File: config.mk
export PLATFORM = asap7
export DESIGN_NAME = data_memory_arbiter_flat
export DESIGN_NICKNAME = d
export VERILOG_FILES = /design/src/rtl/cpu_mem_pkg.sv /design/src/rtl/data_memory_arbiter_if.sv /design/src/rtl/data_memory_arbiter.sv /design/src/flat_wrapper.sv
export SDC_FILE = /design/constraint.sdc
export NUM_CORES = 1
export LEC_CHECK = 0
export BUFFER_PORTS_ARGS = -buffer_cell BUFx2_ASAP7_75t_R
export CORE_MARGIN = 0.5
export CORE_UTILIZATION = 35
export CORNER = TC
export DETAILED_ROUTE_END_ITERATION = 16
export GPL_TIMING_DRIVEN = 1
export HOLD_SLACK_MARGIN = 3.0
export PLACE_DENSITY = 0.69
export SYNTH_ARGS = -nofsm -noshare
export SYNTH_HDL_FRONTEND = slang
export SYNTH_SLANG_ARGS = --single-unit
export TNS_END_PERCENT = 50
File: constraint.sdc
# times in ps, capacitances in fF
create_clock -name clk -period 255 [get_ports clk]
set_clock_uncertainty 5 [all_clocks]
set_input_delay 38.25 -clock clk [delete_from_list [all_inputs] [get_ports clk]]
set_output_delay 38.25 -clock clk [all_outputs]
set_load 0.5 [all_outputs]
File: src/rtl/cpu_mem_pkg.sv
// Shared definitions for the data-memory arbiter slice.
//   arb_state_t : arbiter sequencing states
//   arb_owner_t : which requester owns the transaction in flight
//   MEM_ADDR_W / MEM_DATA_W : default memory address / data widths
//   sat_inc4()  : 4-bit saturating increment used by the starvation counter
package cpu_mem_pkg;

    localparam int MEM_ADDR_W = 16;
    localparam int MEM_DATA_W = 16;

    typedef enum logic [1:0] {
        IDLE  = 2'd0,
        ISSUE = 2'd1,
        WAIT  = 2'd2,
        DONE  = 2'd3
    } arb_state_t;

    typedef enum logic {
        OWN_PIPE = 1'b0,
        OWN_EXT  = 1'b1
    } arb_owner_t;

    function automatic logic [3:0] sat_inc4(input logic [3:0] value);
        if (value == 4'hF) begin
            return 4'hF;
        end else begin
            return value + 4'd1;
        end
    endfunction

endpackage

File: src/rtl/data_memory_arbiter_if.sv
// Bus bundle between the data-memory arbiter, its two requesters and the
// single-port memory.
//   p_*   : pipeline memory-stage request/response (level request, done pulse)
//   e_*   : external loader/debug request/response (same protocol)
//   stall : pipeline freeze
//   mem_* : memory strobe, write enable, address, write/read data
// Modports: slave = arbiter view, master = requesters + memory view.
interface data_memory_arbiter_if #(
    parameter int ADDR_W = cpu_mem_pkg::MEM_ADDR_W,
    parameter int DATA_W = cpu_mem_pkg::MEM_DATA_W
) ();

    logic              p_req;
    logic              p_we;
    logic [ADDR_W-1:0] p_addr;
    logic [DATA_W-1:0] p_wdata;
    logic [DATA_W-1:0] p_rdata;
    logic              p_done;
    logic              stall;

    logic              e_req;
    logic              e_we;
    logic [ADDR_W-1:0] e_addr;
    logic [DATA_W-1:0] e_wdata;
    logic [DATA_W-1:0] e_rdata;
    logic              e_done;

    logic              mem_en;
    logic              mem_we;
    logic [ADDR_W-1:0] mem_addr;
    logic [DATA_W-1:0] mem_wdata;
    logic [DATA_W-1:0] mem_rdata;

    modport slave (
        input  p_req, p_we, p_addr, p_wdata,
        output p_rdata, p_done, stall,
        input  e_req, e_we, e_addr, e_wdata,
        output e_rdata, e_done,
        output mem_en, mem_we, mem_addr, mem_wdata,
        input  mem_rdata
    );

    modport master (
        output p_req, p_we, p_addr, p_wdata,
        input  p_rdata, p_done, stall,
        output e_req, e_we, e_addr, e_wdata,
        input  e_rdata, e_done,
        input  mem_en, mem_we, mem_addr, mem_wdata,
        output mem_rdata
    );

endinterface

File: src/rtl/data_memory_arbiter.sv
// Arbitrates the single-port data memory between the pipeline memory stage
// and the external loader/debug port. The pipeline has fixed priority, but
// after STARVE_LIMIT consecutive pipeline grants with the external port
// waiting, the external port is granted once. One transaction is in flight
// at a time: IDLE (grant + latch) -> ISSUE (mem_en) -> WAIT (latency) ->
// DONE (done pulse).
// Ports:
//   clk   : clock
//   reset : synchronous, active-high reset
//   bus   : data_memory_arbiter_if.slave (requesters, stall, memory port)
module data_memory_arbiter
    import cpu_mem_pkg::*;
#(
    parameter int ADDR_W       = MEM_ADDR_W,
    parameter int DATA_W       = MEM_DATA_W,
    parameter int MEM_LATENCY  = 1,
    parameter int STARVE_LIMIT = 4
) (
    input  logic                 clk,
    input  logic                 reset,
    data_memory_arbiter_if.slave bus
);

    // WAIT counts down from LATENCY-1 so read data is sampled exactly
    // MEM_LATENCY cycles after the ISSUE cycle.
    localparam logic [2:0] LAT_LOAD   = 3'(MEM_LATENCY - 1);
    localparam logic [3:0] STARVE_MAX = 4'(STARVE_LIMIT);

    arb_state_t        state_r;
    arb_state_t        next_state_s;
    arb_owner_t        owner_r;
    arb_owner_t        grant_owner_s;
    logic              grant_s;
    logic              pipe_wins_s;
    logic              rd_capture_s;

    logic              we_r;
    logic [ADDR_W-1:0] addr_r;
    logic [DATA_W-1:0] wdata_r;

    logic [2:0]        lat_cnt_r;
    logic [3:0]        starve_cnt_r;
    logic [3:0]        starve_next_s;

    logic              mem_en_r;
    logic              p_done_r;
    logic              e_done_r;
    logic [DATA_W-1:0] p_rdata_r;
    logic [DATA_W-1:0] e_rdata_r;

    // Pipeline wins unless the external port has reached its starvation limit.
    always_comb begin
        pipe_wins_s = 1'b0;
        if (bus.p_req && !((starve_cnt_r == STARVE_MAX) && bus.e_req)) begin
            pipe_wins_s = 1'b1;
        end else begin
            pipe_wins_s = 1'b0;
        end
    end

    // Next-state and grant decode; requests only matter in IDLE.
    always_comb begin
        next_state_s  = state_r;
        grant_s       = 1'b0;
        grant_owner_s = OWN_PIPE;
        case (state_r)
            IDLE: begin
                if (bus.p_req || bus.e_req) begin
                    grant_s       = 1'b1;
                    grant_owner_s = pipe_wins_s ? OWN_PIPE : OWN_EXT;
                    next_state_s  = ISSUE;
                end else begin
                    next_state_s  = IDLE;
                end
            end
            ISSUE: begin
                next_state_s = WAIT;
            end
            WAIT: begin
                if (lat_cnt_r == 3'd0) begin
                    next_state_s = DONE;
                end else begin
                    next_state_s = WAIT;
                end
            end
            DONE: begin
                next_state_s = IDLE;
            end
            default: begin
                next_state_s = IDLE;
            end
        endcase
    end

    // Starvation count: only tracks back-to-back pipeline wins while the
    // external port is actually waiting; any idle moment without e_req resets it.
    always_comb begin
        starve_next_s = starve_cnt_r;
        if (state_r != IDLE) begin
            starve_next_s = starve_cnt_r;
        end else if (!bus.e_req) begin
            starve_next_s = 4'd0;
        end else if (grant_owner_s == OWN_PIPE) begin
            starve_next_s = sat_inc4(starve_cnt_r);
        end else begin
            starve_next_s = 4'd0;
        end
    end

    // Read data is captured on the last WAIT cycle; writes leave rdata alone.
    always_comb begin
        rd_capture_s = 1'b0;
        if ((state_r == WAIT) && (lat_cnt_r == 3'd0) && !we_r) begin
            rd_capture_s = 1'b1;
        end else begin
            rd_capture_s = 1'b0;
        end
    end

    // State register.
    always_ff @(posedge clk) begin
        if (reset) begin
            state_r <= IDLE;
        end else begin
            state_r <= next_state_s;
        end
    end

    // Transaction fields latched at grant; they double as the memory bus.
    always_ff @(posedge clk) begin
        if (reset) begin
            owner_r <= OWN_PIPE;
            we_r    <= 1'b0;
            addr_r  <= '0;
            wdata_r <= '0;
        end else if (grant_s) begin
            owner_r <= grant_owner_s;
            if (grant_owner_s == OWN_EXT) begin
                we_r    <= bus.e_we;
                addr_r  <= bus.e_addr;
                wdata_r <= bus.e_wdata;
            end else begin
                we_r    <= bus.p_we;
                addr_r  <= bus.p_addr;
                wdata_r <= bus.p_wdata;
            end
        end
    end

    // Latency and starvation counters.
    always_ff @(posedge clk) begin
        if (reset) begin
            lat_cnt_r    <= 3'd0;
            starve_cnt_r <= 4'd0;
        end else begin
            starve_cnt_r <= starve_next_s;
            if (state_r == ISSUE) begin
                lat_cnt_r <= LAT_LOAD;
            end else if ((state_r == WAIT) && (lat_cnt_r != 3'd0)) begin
                lat_cnt_r <= lat_cnt_r - 3'd1;
            end
        end
    end

    // Registered strobes, done pulses and per-owner read data.
    always_ff @(posedge clk) begin
        if (reset) begin
            mem_en_r  <= 1'b0;
            p_done_r  <= 1'b0;
            e_done_r  <= 1'b0;
            p_rdata_r <= '0;
            e_rdata_r <= '0;
        end else begin
            mem_en_r <= (next_state_s == ISSUE);
            p_done_r <= (next_state_s == DONE) && (owner_r == OWN_PIPE);
            e_done_r <= (next_state_s == DONE) && (owner_r == OWN_EXT);
            if (rd_capture_s && (owner_r == OWN_PIPE)) begin
                p_rdata_r <= bus.mem_rdata;
            end
            if (rd_capture_s && (owner_r == OWN_EXT)) begin
                e_rdata_r <= bus.mem_rdata;
            end
        end
    end

    assign bus.mem_en    = mem_en_r;
    assign bus.mem_we    = we_r;
    assign bus.mem_addr  = addr_r;
    assign bus.mem_wdata = wdata_r;
    assign bus.p_done    = p_done_r;
    assign bus.e_done    = e_done_r;
    assign bus.p_rdata   = p_rdata_r;
    assign bus.e_rdata   = e_rdata_r;
    // Freeze the pipeline for as long as its request is outstanding.
    assign bus.stall     = bus.p_req & ~p_done_r;

endmodule

File: src/flat_wrapper.sv
// flat-port wrapper written by rule: the top's interface ports become plain ports
module data_memory_arbiter_flat import cpu_mem_pkg::*;
#(
    parameter int ADDR_W       = MEM_ADDR_W,
    parameter int DATA_W       = MEM_DATA_W,
    parameter int MEM_LATENCY  = 1,
    parameter int STARVE_LIMIT = 4
)
  (clk, reset, bus_p_req, bus_p_we, bus_p_addr, bus_p_wdata, bus_p_rdata, bus_p_done, bus_stall, bus_e_req, bus_e_we, bus_e_addr, bus_e_wdata, bus_e_rdata, bus_e_done, bus_mem_en, bus_mem_we, bus_mem_addr, bus_mem_wdata, bus_mem_rdata);
  data_memory_arbiter_if #(.ADDR_W(ADDR_W), .DATA_W(DATA_W)) bus_i ();
  input  logic clk;
  input  logic reset;
  input wire logic [$bits(bus_i.p_req)-1:0] bus_p_req;
  input wire logic [$bits(bus_i.p_we)-1:0] bus_p_we;
  input wire logic [$bits(bus_i.p_addr)-1:0] bus_p_addr;
  input wire logic [$bits(bus_i.p_wdata)-1:0] bus_p_wdata;
  output wire logic [$bits(bus_i.p_rdata)-1:0] bus_p_rdata;
  output wire logic [$bits(bus_i.p_done)-1:0] bus_p_done;
  output wire logic [$bits(bus_i.stall)-1:0] bus_stall;
  input wire logic [$bits(bus_i.e_req)-1:0] bus_e_req;
  input wire logic [$bits(bus_i.e_we)-1:0] bus_e_we;
  input wire logic [$bits(bus_i.e_addr)-1:0] bus_e_addr;
  input wire logic [$bits(bus_i.e_wdata)-1:0] bus_e_wdata;
  output wire logic [$bits(bus_i.e_rdata)-1:0] bus_e_rdata;
  output wire logic [$bits(bus_i.e_done)-1:0] bus_e_done;
  output wire logic [$bits(bus_i.mem_en)-1:0] bus_mem_en;
  output wire logic [$bits(bus_i.mem_we)-1:0] bus_mem_we;
  output wire logic [$bits(bus_i.mem_addr)-1:0] bus_mem_addr;
  output wire logic [$bits(bus_i.mem_wdata)-1:0] bus_mem_wdata;
  input wire logic [$bits(bus_i.mem_rdata)-1:0] bus_mem_rdata;
  assign bus_i.p_req = bus_p_req;
  assign bus_i.p_we = bus_p_we;
  assign bus_i.p_addr = bus_p_addr;
  assign bus_i.p_wdata = bus_p_wdata;
  assign bus_p_rdata = bus_i.p_rdata;
  assign bus_p_done = bus_i.p_done;
  assign bus_stall = bus_i.stall;
  assign bus_i.e_req = bus_e_req;
  assign bus_i.e_we = bus_e_we;
  assign bus_i.e_addr = bus_e_addr;
  assign bus_i.e_wdata = bus_e_wdata;
  assign bus_e_rdata = bus_i.e_rdata;
  assign bus_e_done = bus_i.e_done;
  assign bus_mem_en = bus_i.mem_en;
  assign bus_mem_we = bus_i.mem_we;
  assign bus_mem_addr = bus_i.mem_addr;
  assign bus_mem_wdata = bus_i.mem_wdata;
  assign bus_i.mem_rdata = bus_mem_rdata;
  data_memory_arbiter #(.ADDR_W(ADDR_W), .DATA_W(DATA_W), .MEM_LATENCY(MEM_LATENCY), .STARVE_LIMIT(STARVE_LIMIT)) u_core (.clk(clk), .reset(reset), .bus(bus_i));
endmodule
# Word level (Yosys, flattened, before mapping)
# Index checks and enable logic that the tools add are counted.
# totals
register_bits	78
latch_bits	0
mem_bits_rw	0
mem_bits_ro	0
inputBits	86
output_inout_bits	69
n_memories	0
# classes
n_addsub	2
mul	0
div_mod_pow	0
n_lt_le_gt_ge	0
eq_ne	7
n_shift	0
muxes	16
n_bitwise	3
n_reduce_logical	17
# op_table
cell	count
2-to-1 mux 16 bit	2
2-to-1 mux 4 bit	3
2-to-1 mux 1 bit	10
logical AND 1 bit	9
case mux 2 bit (4 select lines)	1
equality test 2 bit, second input constant	3
adder 4 x 1 -> 4 bit, second input constant	1
equality test 2 x 1 -> 1 bit, second input constant	2
equality test 4 x 3 -> 1 bit, second input constant	1
equality test 4 bit, second input constant	1
zero test 3 bit	1
nonzero test 3 bit	1
subtractor 3 x 1 -> 3 bit, second input constant	1
zero test 1 bit	2
zero test 2 bit	1
NOT 1 bit	2
nonzero test 2 bit	1
OR reduction 2 bit	1
AND 1 bit	1
logical OR 1 bit	1

# Depth between registers and ports, before layout
# Gate-level depths: netlist of run 1.
# depth
depth_word	10
mapped_depth	7

# Least setup slack after synthesis of run 1
# No wires, ideal clock.
# synth_timing
path_type	register to register
start	register u_core.state_r[1]
end	register u_core.addr_r[15] (netlist: u_core.bus.mem_addr[15])
arrival_time_ps	223.3
path_slack_ps	6.1
path_stages_with_launch	7
n_path_buf	2
synth_period_minus_slack_ps	248.9
path_cell_list	DFFHQNx1 > BUFx6f > AND2x2 > NAND2x2 > BUFx3 > OR3x1 > AND5x2
# synth_between
elab_chain_len	3
word_cells_on_any_way	4
cone_classes	mux (3); reduce/logical (1)
# synth_lines
element	line_no	rtl
start, declared	data_memory_arbiter.sv:29	arb_state_t state_r;
start signal, assigned	data_memory_arbiter.sv:125	state_r <= next_state_s;
zero test 2 bit *	data_memory_arbiter.sv:66	case (state_r)
2-to-1 mux 1 bit	data_memory_arbiter.sv:66	
2-to-1 mux 16 bit	data_memory_arbiter.sv:138	if (grant_owner_s == OWN_EXT) begin
end signal, assigned	data_memory_arbiter.sv:140	addr_r <= bus.e_addr;
end signal, assigned	data_memory_arbiter.sv:144	addr_r <= bus.p_addr;
end, declared	data_memory_arbiter.sv:38	logic [ADDR_W-1:0] addr_r;
# Mark *: on every way between the ends. The rest lies on a longest branch, timed or not.
# A chain may end at the register's enable or synchronous reset.

# Worst setup path after layout of run 1
# layout_timing
start	register u_core.state_r[0]
end	register u_core.addr_r[2] (netlist: u_core.bus.mem_addr[2])
# Same word-level chain as after synthesis.

==> impl_metrics.yaml, run 1 <==
synth:
  post-synth-top-count-cell: "INVx1_ASAP7_75t_R"
  ys_top_cells_by_area: "DFFHQNx1_ASAP7_75t_R, OR3x1_ASAP7_75t_R, NAND2x1_ASAP7_75t_R"
  synth_seq_cells: 78
  synthDistinctLibCells: 31
  syn-cell-area_um2: 63.5
  synth-async-reset-ratio: 0
  postSynthAreaPerCell_um2: 0.131
  ys_top_cells_by_count: "INVx1_ASAP7_75t_R, DFFHQNx1_ASAP7_75t_R, OR3x1_ASAP7_75t_R, NAND2x1_ASAP7_75t_R, OA211x2_ASAP7_75t_R"
  yosys_warnings: 1
  synth_top_cell_area_share: 0.358
  yosys.area.top_type: "DFFHQNx1_ASAP7_75t_R"
  synth.yosys.seq_area_share: 0.358
  synth_top_flop_cell: "DFFHQNx1_ASAP7_75t_R"
  synthCells: 484
  syn_nets: 570
clock_tree:
  clock_tree_from_tritoncts: "done"
  clock_slew_at_the_register_clock_pins_of_the_worst_setup_and_hold_paths_ps: 27
  clockBufferDepth: 2
  clkLatencyLatePin_ps: 65
  cts_inserted_buffers: 9
  cts.root.buffer_cell: "BUFx4_ASAP7_75t_R"
  htree_num_levels: 3
  tritoncts_sinks: 78
critical_path:
  rrSetupSlack_ps: 1
  arrival_time_of_the_worst_setup_path_ps: 301
  startpoint_class_of_the_critical_path: "register"
  worstSetupEndpointType: "register"
  worst-setup-path-type: "register to register"
  critPathMaxFanout: 17
  timing.critical_path.required_ps: 302
timing:
  rsz0062_at_grt: "yes"
  clock.fmax_mhz: 3940
  finalHoldWorstSlack_ps: 10.2
  max_slew.worst_pin.slew_ps: 74.4
  final_period_minus_worst_setup_slack_ps: 254
  final_hold_viol_count: 0
  max-slew-margin-rel: 0.768
  setup_violations: 0
  period_share: 0.996
  slew_violations: 0
route:
  dr.pass1.iters: 3
  drt-wirelength-per-cell_um: 1.92
  via_per_inst: 6.73
  drt_first_iter_violations: 90
  totalWireLength_um: 1460
  ant_nets: 0
  num_vias: 5098
  drcViolationCount: 0
finish:
  diodes_inserted: 0
  post_route_cells_drive_above_1_share: 0.490
  finish.net_count: 740
  area_delta_synth_final_pct: 25.6
grt:
  grt_start_max_net_pins: 37
  grt.total_usage: 0.0835
  grt_first_pass_wirelength_um: 2290
  grt.overflow.total: 0
  grt_pass1_vias: 5058
placed_design:
  buffers_on_ports: 154
  dp_hpwl_um: 1030
  routabilityCongestion: 0.541
run:
  number_of_max_cap_violations: 0
floorplanning:
  die_footprint_um2: 209
  initial_core_util: 0.359
  pin_count: 155
  rows: 49
  die_width_um: 14.5
  chipHeight_um: 14.5
  core_region_area_um2: 177
hold_path:
  hold_class: "primary input to register"
power:
  design_power_total_mw: 1.64
  pwr_density_cell_nw_per_um2: 20500
  peak_supply_drop_mv: 5.96
  power_leakage_nw: 71.5
outcome:
  outcome: "completed"
## critical path, cell delays in order, from the launching register on
cell and delay, ps:
DFFHQNx2_ASAP7_75t_R 79, AND2x2_ASAP7_75t_R 43, NAND2x2_ASAP7_75t_R 21, BUFx6f_ASAP7_75t_R 27, OR3x1_ASAP7_75t_R 20, AND5x1_ASAP7_75t_R 41
## path summary, 6_finish.rpt
| path | startpoint | to | cells past startpoint |
|---|---|---|---|
| max reg2reg | u_core.state_r[0]$_SDFF_PP0_ | u_core.bus.mem_addr[2]$_SDFFE_PP0P_ | 5 |
| max | u_core.state_r[0]$_SDFF_PP0_ | u_core.bus.mem_addr[2]$_SDFFE_PP0P_ | 5 |
| min | reset | u_core.owner_r$_SDFFE_PP0P_ | 3 |
| min reg2reg | u_core.owner_r$_SDFFE_PP0P_ | u_core.bus.e_done$_SDFF_PP0_ | 1 |
## report_power, final
group	leakage [nW]	internal [mW]	switching, mW
Combinational	51.6	0.407	0.351
Sequential	17.5	0.542	0.0744
Clock	2.49	0.121	0.141
## logic make-up (layout without fill, tap and decap cells)
family,Yosys count,in the layout,share of synthesized area
and+or+nand+nor,200,200,0.344
buffers and inverters,123,298,0.131
xor gates and xnor gates,1,1,0.00252
AOI/OAI and AO/OA,82,82,0.164
DFF,78,78,0.358
## metal layers
layer  part of all wire  routed length, um  track usage
M6                    0                  0            0
M4                 0.12                177       0.0327
M3                 0.47                683        0.165
M2                 0.38                553        0.185
M5                0.027                 40       0.0244
M7                    0                  0            0
## what timing repair did
item	in CTS	in global routing
hold buffers	17	0
setup buffers	0	2
endpoints found under the setup margin	4	45
cloned	0	1
gates resized for setup	1	3
hold endpoints to repair	36	0
pin swaps	0	3
## flip-flops by register name, indices dropped and copies added (netlist names)
register and cells:
u_core.bus.e_rdata 16, u_core.bus.mem_addr 16, u_core.bus.mem_wdata 16, u_core.bus.p_rdata 16, u_core.starve_cnt_r 4, u_core.lat_cnt_r 3, u_core.state_r 2, u_core.bus.e_done 1
u_core.bus.mem_en 1, u_core.bus.mem_we 1, u_core.bus.p_done 1, u_core.owner_r 1
## metrics by stage
step | instance area [um^2] | setup slack, ps | util | TNS, ps | cells
6_report | 79.8 | 1.13 | 0.451 | 0 | 757
5_1_grt | 79.8 | -3.14 | 0.451 | -37.9 | 757
4_1_cts | 79.4 | 1.51 | 0.448 | 0 | 754
3_5_place_dp | 76.2 | 0.351 | 0.430 | 0 | 721
3_3_place_gp | 76.2 | 2.41 | 0.430 | 0 | 721
2_1_floorplan | 63.5 | 6.07 | - | 0 | 484
## placed cells by master, fill, tap and decap left out, drive strengths merged, types with 2 or more instances in the layout
cell and n:
OA211 34, AND2 6, AND4 2, AND5 34, AOI21 4, AO21 4, NAND2 72, OR5 4
OR2 2, DFFHQN 78, OR3 73, NOR2 4, INV 86, OA21 4, OA22 33, BUF 212
## area by class of cell
cell class / instances / area [um^2]
clock inverter: 5 / 0.467
multi-input combinational: 283 / 32.5
inverter: 81 / 3.56
fill: 840 / 97.4
tap: 98 / 2.86
clock buffer: 11 / 1.47
timing repair buffer: 201 / 16.2
sequential: 78 / 22.8
No activity file was read; power rests on OpenSTA's default activity.
==> run 2: changes to the inputs <==
ABC_AREA = 1   (was unset)
CORE_UTILIZATION = 48   (was 35)
GPL_TIMING_DRIVEN = unset   (was 1)
PLACE_DENSITY = 0.87   (was 0.69)
==> run 2 against run 1 <==
The flow now finishes with violations (setup timing); sequential share of layout area down 2.9 points; largest power group unchanged; critical endpoint is now u_core.bus.mem_wdata[1]$_SDFFE_PP0P_; final area up 11%; via count up 9.2%; synthesized cell count down 1.9%; register-to-register slack worse by 9.7 ps; synthesized area down 1.2%; largest cell class unchanged.
==> impl_metrics.yaml, run 2 <==
floorplanning:
  core_region_area_um2: 129
  chipHeight_um: 12.4
  die_footprint_um2: 155
  initial_core_util: 0.486
  rows: 42
  die_width_um: 12.4
  pin_count: 155
synth:
  synth.yosys.seq_area_share: 0.362
  synth_top_flop_cell: "DFFHQNx1_ASAP7_75t_R"
  post-synth-top-count-cell: "AOI21x1_ASAP7_75t_R"
  syn_nets: 561
  synthDistinctLibCells: 25
  yosys.area.top_type: "DFFHQNx1_ASAP7_75t_R"
  synth_top_cell_area_share: 0.362
  yosys_warnings: 1
  syn-cell-area_um2: 62.8
  ys_top_cells_by_count: "AOI21x1_ASAP7_75t_R, DFFHQNx1_ASAP7_75t_R, INVx1_ASAP7_75t_R, OAI21x1_ASAP7_75t_R, AO21x1_ASAP7_75t_R"
  synthCells: 475
  synth-async-reset-ratio: 0
  synth_seq_cells: 78
  postSynthAreaPerCell_um2: 0.132
  ys_top_cells_by_area: "DFFHQNx1_ASAP7_75t_R, AOI21x1_ASAP7_75t_R, OAI21x1_ASAP7_75t_R"
power:
  pwr_density_cell_nw_per_um2: 13900
  design_power_total_mw: 1.24
  peak_supply_drop_mv: 5.10
  power_leakage_nw: 77.2
clock_tree:
  cts_inserted_buffers: 9
  clock_tree_from_tritoncts: "done"
  clkLatencyLatePin_ps: 65
  tritoncts_sinks: 78
  clockBufferDepth: 2
  cts.root.buffer_cell: "BUFx4_ASAP7_75t_R"
  htree_num_levels: 3
  clock_slew_at_the_register_clock_pins_of_the_worst_setup_and_hold_paths_ps: 27
route:
  detail_route.wirelength.m2_um: 513
  num_vias: 5566
  dr.pass1.iters: 2
  totalWireLength_um: 1630
  drt-wirelength-per-cell_um: 1.91
  via_per_inst: 6.51
  wl_m3_um: 884
  wl_m4_um: 173
  ant_nets: 0
  drcViolationCount: 0
  drt_first_iter_violations: 71
critical_path:
  crit_slowest_cell: "DFFHQNx1_ASAP7_75t_R"
  worstPathCellList: "BUFx6f, NAND2x2, INVx2, OAI21x1, BUFx3, BUFx10, AO21x1, AOI21x1, BUFx2"
  cpLargestDelayFamily: "buffers and inverters"
  timing.critical_path.required_ps: 307
  cpPeakStageDelay_ps: 59
  critPathBufInv: 5
  worst-setup-path-type: "register to register"
  worstSetupEndpointType: "register"
  arrival_time_of_the_worst_setup_path_ps: 316
  critPathMaxFanout: 17
  startpoint_class_of_the_critical_path: "register"
grt:
  grt.overflow.total: 0
  grt_start_max_net_pins: 49
  grt_first_pass_wirelength_um: 2410
  grt_pass1_vias: 5296
  grt.total_usage: 0.123
finish:
  finish.net_count: 852
  diodes_inserted: 0
  area_delta_synth_final_pct: 41.5
  layout_commonest_cell: "BUFx2_ASAP7_75t_R"
  post_route_cells_drive_above_1_share: 0.460
  most-common-layout-cells: "BUFx2_ASAP7_75t_R, AOI21x1_ASAP7_75t_R, DFFHQNx1_ASAP7_75t_R"
  stdcell_count: 855
timing:
  period_share: 1.03
  max-slew-margin-rel: 0.694
  max_slew.worst_pin.slew_ps: 97.8
  slew_violations: 0
  setup_ws_ps: -8.61
  finalHoldWorstSlack_ps: 5.39
  rsz0062_at_grt: "yes"
  setup_violations: 25
  clock.fmax_mhz: 3790
  final_hold_viol_count: 0
  final_period_minus_worst_setup_slack_ps: 264
  tns_ps: -66.9
placed_design:
  placed_cells_incl_taps: 695
  dp_hpwl_um: 937
  buffers_on_ports: 154
  routabilityCongestion: 0.593
  place_worst_setup_slack_ps: 14.0
hold_path:
  hold_class: "primary input to register"
outcome:
  violations: "setup timing"
  outcome: "complete, but fails checks"
run:
  number_of_max_cap_violations: 0
==> run 2: changes by cell type after synthesis, sizes merged, moves of 34 or more <==
cell | before | now
AOI21 | 4 | 104
NAND2 | 72 | 10
OAI21 | 1 | 69
OR3 | 73 | 1
AND5 | 34 | 0
OA211 | 34 | 0
==> run 2: power by group <==
part           switching (mW)  leakage [nW]  internal, mW
Combinational           0.267          56.8         0.214
Sequential             0.0245          17.4         0.429
Clock                   0.137          3.08         0.164
==> run 2: cells by family (layout without fill, tap and decap cells) <==
logic type	Yosys count	count (layout)	share of synthesized area
simple gates	61	61	0.132
flops	78	78	0.362
compound gates	217	217	0.389
buf+inv	119	415	0.117
==> run 2: layer usage <==
| metal | GRT usage | up-vias | part of all wire |
|---|---|---|---|
| M1 | - | 2147 | - |
| M2 | 0.249 | 2882 | 0.31 |
| M3 | 0.270 | 442 | 0.54 |
| M4 | 0.0392 | 95 | 0.11 |
| M5 | 0.0389 | 0 | 0.036 |
| M6 | 0 | 0 | 0 |
| M7 | 0 | - | 0 |
==> run 2: metrics by stage <==
stage | utilization | area (um^2)
2_1_floorplan | - | 62.8
3_3_place_gp | 0.583 | 75.3
3_5_place_dp | 0.583 | 75.3
4_1_cts | 0.665 | 86.0
5_1_grt | 0.687 | 88.8
6_report | 0.687 | 88.8
==> run 2: path summary, 6_finish.rpt <==
check | startpoint | cells past startpoint | to | slack, ps
setup / recovery | u_core.state_r[1]$_SDFF_PP0_ | 9 | u_core.bus.mem_wdata[1]$_SDFFE_PP0P_ | -9
hold / removal | bus_e_we | 4 | u_core.bus.mem_we$_SDFFE_PP0P_ | 5
setup reg to reg | u_core.state_r[1]$_SDFF_PP0_ | 9 | u_core.bus.mem_wdata[1]$_SDFFE_PP0P_ | -9
hold reg to reg | u_core.bus.e_rdata[11]$_SDFFE_PP0P_ | 3 | u_core.bus.e_rdata[11]$_SDFFE_PP0P_ | 58
==> run 2: area by class of cell <==
cell class	instances	area, um^2
tap	84	2.45
sequential	78	22.7
fill	508	40.4
clock inverter	2	0.190
multi-input combinational	278	32.7
inverter	83	3.78
clock buffer	14	2.10
timing repair buffer	316	24.9
==> run 2: what timing repair did <==
action | 4_1_cts | 5_1_grt
hold buffers | 115 | 18
setup buffers | 0 | 13
hold endpoints to repair | 65 | 17
gates resized for setup | 0 | 12
endpoints found under the setup margin | 0 | 19
==> run 2: worst min-delay path, stage by stage <==
cell and delay, ps:
BUFx2_ASAP7_75t_R 16, AOI21x1_ASAP7_75t_R 11, AOI21x1_ASAP7_75t_R 9, BUFx3_ASAP7_75t_R 16
==> run 3: changes to the inputs <==
BUFFER_PORTS_ARGS = unset   (was -buffer_cell BUFx2_ASAP7_75t_R)
CORE_UTILIZATION = 50   (was 48)
DONT_BUFFER_PORTS = 1   (was unset)
MAX_ROUTING_LAYER = M5   (was unset)
PLACE_DENSITY = 0.78   (was 0.87)
==> run 3 against run 2 <==
Count of clock-buffer cells in the layout down 1; global-route usage increased by 1.6 points; first-iteration DRC count decreased by 4.2%; core utilization up 0.83 points; routed wire length up 1.4%; sequential power is essentially flat; highest routed layer unchanged; the flow now finishes without violations.
==> impl_metrics.yaml, run 3 (same netlist as run 2, synthesis figures left out) <==
floorplanning:
  die_width_um: 12.2
  rows: 41
  initial_core_util: 0.510
  core_region_area_um2: 123
  chipHeight_um: 12.2
  die_footprint_um2: 149
  pin_count: 155
placed_design:
  dp_hpwl_um: 843
  routabilityCongestion: 0.628
  buffers_on_ports: 0
  placed_cells_incl_taps: 539
critical_path:
  timing.critical_path.mode_cell: "BUFx3_ASAP7_75t_R"
  worstReg2RegEnd: "u_core.bus.mem_addr[2]$_SDFFE_PP0P_"
  rrSetupSlack_ps: 1
  startpoint_class_of_the_critical_path: "register"
  r2r_start: "u_core.state_r[0]$_SDFF_PP0_"
  arrival_time_of_the_worst_setup_path_ps: 300
  critPathMaxFanout: 13
  r2r.worst_path.cells: 8
  worstSetupEndpointType: "register"
  worst-setup-path-type: "register to register"
  timing.critical_path.required_ps: 301
  worstPathCellList: "BUFx3, BUFx6f, NAND3x2, BUFx3, BUFx12f, OAI21x1, BUFx2, AOI21x1"
  crit_slowest_cell: "DFFHQNx1_ASAP7_75t_R"
  cpPeakStageDelay_ps: 60
timing:
  clock.fmax_mhz: 3940
  slew_violations: 0
  period_share: 0.994
  setup_violations: 0
  final_hold_viol_count: 0
  max_slew.worst_pin.slew_ps: 169
  max-slew-margin-rel: 0.472
  final_period_minus_worst_setup_slack_ps: 254
  finalHoldWorstSlack_ps: 4.93
finish:
  fillCellCount: 509
  stdcell_count: 803
  post_route_cells_drive_above_1_share: 0.423
  most-common-layout-cells: "BUFx2_ASAP7_75t_R, AOI21x1_ASAP7_75t_R, DFFHQNx1_ASAP7_75t_R"
  finish.net_count: 802
  diodes_inserted: 0
  layout_commonest_cell: "BUFx2_ASAP7_75t_R"
  area_delta_synth_final_pct: 36.5
power:
  power_frac_clock: 0.215
  peak_supply_drop_mv: 7.61
  combinationalPowerShare: 0.398
  internal_power_uw: 750
  pwr_density_cell_nw_per_um2: 13700
  power_leakage_nw: 73.6
  switching_power_summed_over_all_nets_uw: 422
  sequentialPowerShare: 0.387
  power.share.switching: 0.360
grt:
  grt.m3_usage: 0.209
  grt.overflow.total: 0
  grt_pass1_vias: 4530
  grt.total_usage: 0.139
  grt_start_max_net_pins: 73
  grt_first_pass_wirelength_um: 2060
  grt_most_used_layer: "M2"
  use_m2: 0.231
  use_m4: 0.0367
hold_path:
  hold_class: "primary input to register"
  min_delay_worst_endpoint: "u_core.starve_cnt_r[2]$_SDFFE_PP0N_"
  hold_path.startpoint: "bus_p_req"
  min_path_cells: 4
route:
  drt_first_iter_violations: 68
  num_vias: 5372
  via_per_inst: 6.69
  drcViolationCount: 0
  ant_nets: 0
  drt-wirelength-per-cell_um: 2.06
  dr.pass1.iters: 3
  totalWireLength_um: 1650
outcome:
  outcome: "completed"
clock_tree:
  clockBufferDepth: 2
  clkLatencyLatePin_ps: 64
  cts.root.buffer_cell: "BUFx4_ASAP7_75t_R"
  clock_tree_from_tritoncts: "done"
  tritoncts_sinks: 78
  cts_inserted_buffers: 9
  clock_slew_at_the_register_clock_pins_of_the_worst_setup_and_hold_paths_ps: 24
  htree_num_levels: 3
run:
  number_of_max_cap_violations: 0
-- run 3: changes by cell type in the layout (fill, tap and decap cells not counted), sizes merged --
cell     previous run  this run
CKINVDC             0         1
BUF               330       279
-- run 3: area by class of cell --
type | count | area (um^2) | area share
clock inverters | 3 | 0.467 | 0.00545
well taps | 82 | 2.39 | 0.0279
flip-flops and latches | 78 | 22.7 | 0.265
multi-input cells | 278 | 32.7 | 0.382
repair buffers | 266 | 22.0 | 0.257
clock buffers | 13 | 1.56 | 0.0182
inverters | 83 | 3.81 | 0.0444
-- run 3: what timing repair did --
action / CTS / global route
setup endpoints to repair: 0 / 14
hold buffers: 112 / 118
hold endpoints to repair: 76 / 42
setup buffers: 0 / 22
-- run 3: critical path, delay by kind of cell, from the launching register on --
| family | cells | cell delay [ps] |
|---|---|---|
| buffers and inverters | 5 | 120 |
| flip-flops | 1 | 60 |
| AND/OR/NAND/NOR | 1 | 25 |
| AO/OA/AOI/OAI | 2 | 25 |
-- run 3: layer usage --
metal / wire length (um) / up-vias
M7: 0 / -
M6: 0 / 0
M5: 86 / 0
M4: 150 / 105
M3: 891 / 421
M2: 523 / 2798
M1: - / 2048
-- run 3: worst max-delay path by stage --
stage | from | end | slack, ps | cells after the start
3_3_place_gp | u_core.state_r[0]$_SDFF_PP0_ | u_core.bus.mem_wdata[8]$_SDFFE_PP0P_ | 15 | 7
2_1_floorplan | u_core.state_r[0]$_SDFF_PP0_ | u_core.bus.e_rdata[11]$_SDFFE_PP0P_ | 10 | 6
4_1_cts | u_core.state_r[0]$_SDFF_PP0_ | u_core.bus.mem_addr[8]$_SDFFE_PP0P_ | 3 | 8
3_5_place_dp | u_core.state_r[0]$_SDFF_PP0_ | u_core.bus.mem_addr[2]$_SDFFE_PP0P_ | 12 | 7
6_report | u_core.state_r[0]$_SDFF_PP0_ | u_core.bus.mem_addr[2]$_SDFFE_PP0P_ | 1 | 8
5_1_grt | u_core.state_r[0]$_SDFF_PP0_ | u_core.bus.mem_wdata[11]$_SDFFE_PP0P_ | -6 | 9
-- run 3: power by group through the flow --
stage / Combinational (mW) / Clock [mW] / Sequential (mW)
final: 0.467 / 0.252 / 0.453
after global placement: 0.306 / 0 / 0.467
after global routing: 0.484 / 0.265 / 0.455
after floorplan: 0.296 / 0 / 0.465
after CTS: 0.363 / 0.251 / 0.452
after detailed placement: 0.312 / 0 / 0.467
-- run 3: per-stage QoR --
step	power, mW	area [um^2]	util	setup slack, ps	TNS, ps
6_report	1.17	85.7	0.696	1.43	0
2_1_floorplan	0.761	62.8	-	9.60	0
4_1_cts	1.07	74.3	0.603	3.46	0
3_5_place_dp	0.779	64.0	0.520	11.7	0
5_1_grt	1.20	85.7	0.696	-6.41	-57.5
3_3_place_gp	0.773	64.0	0.520	14.9	0
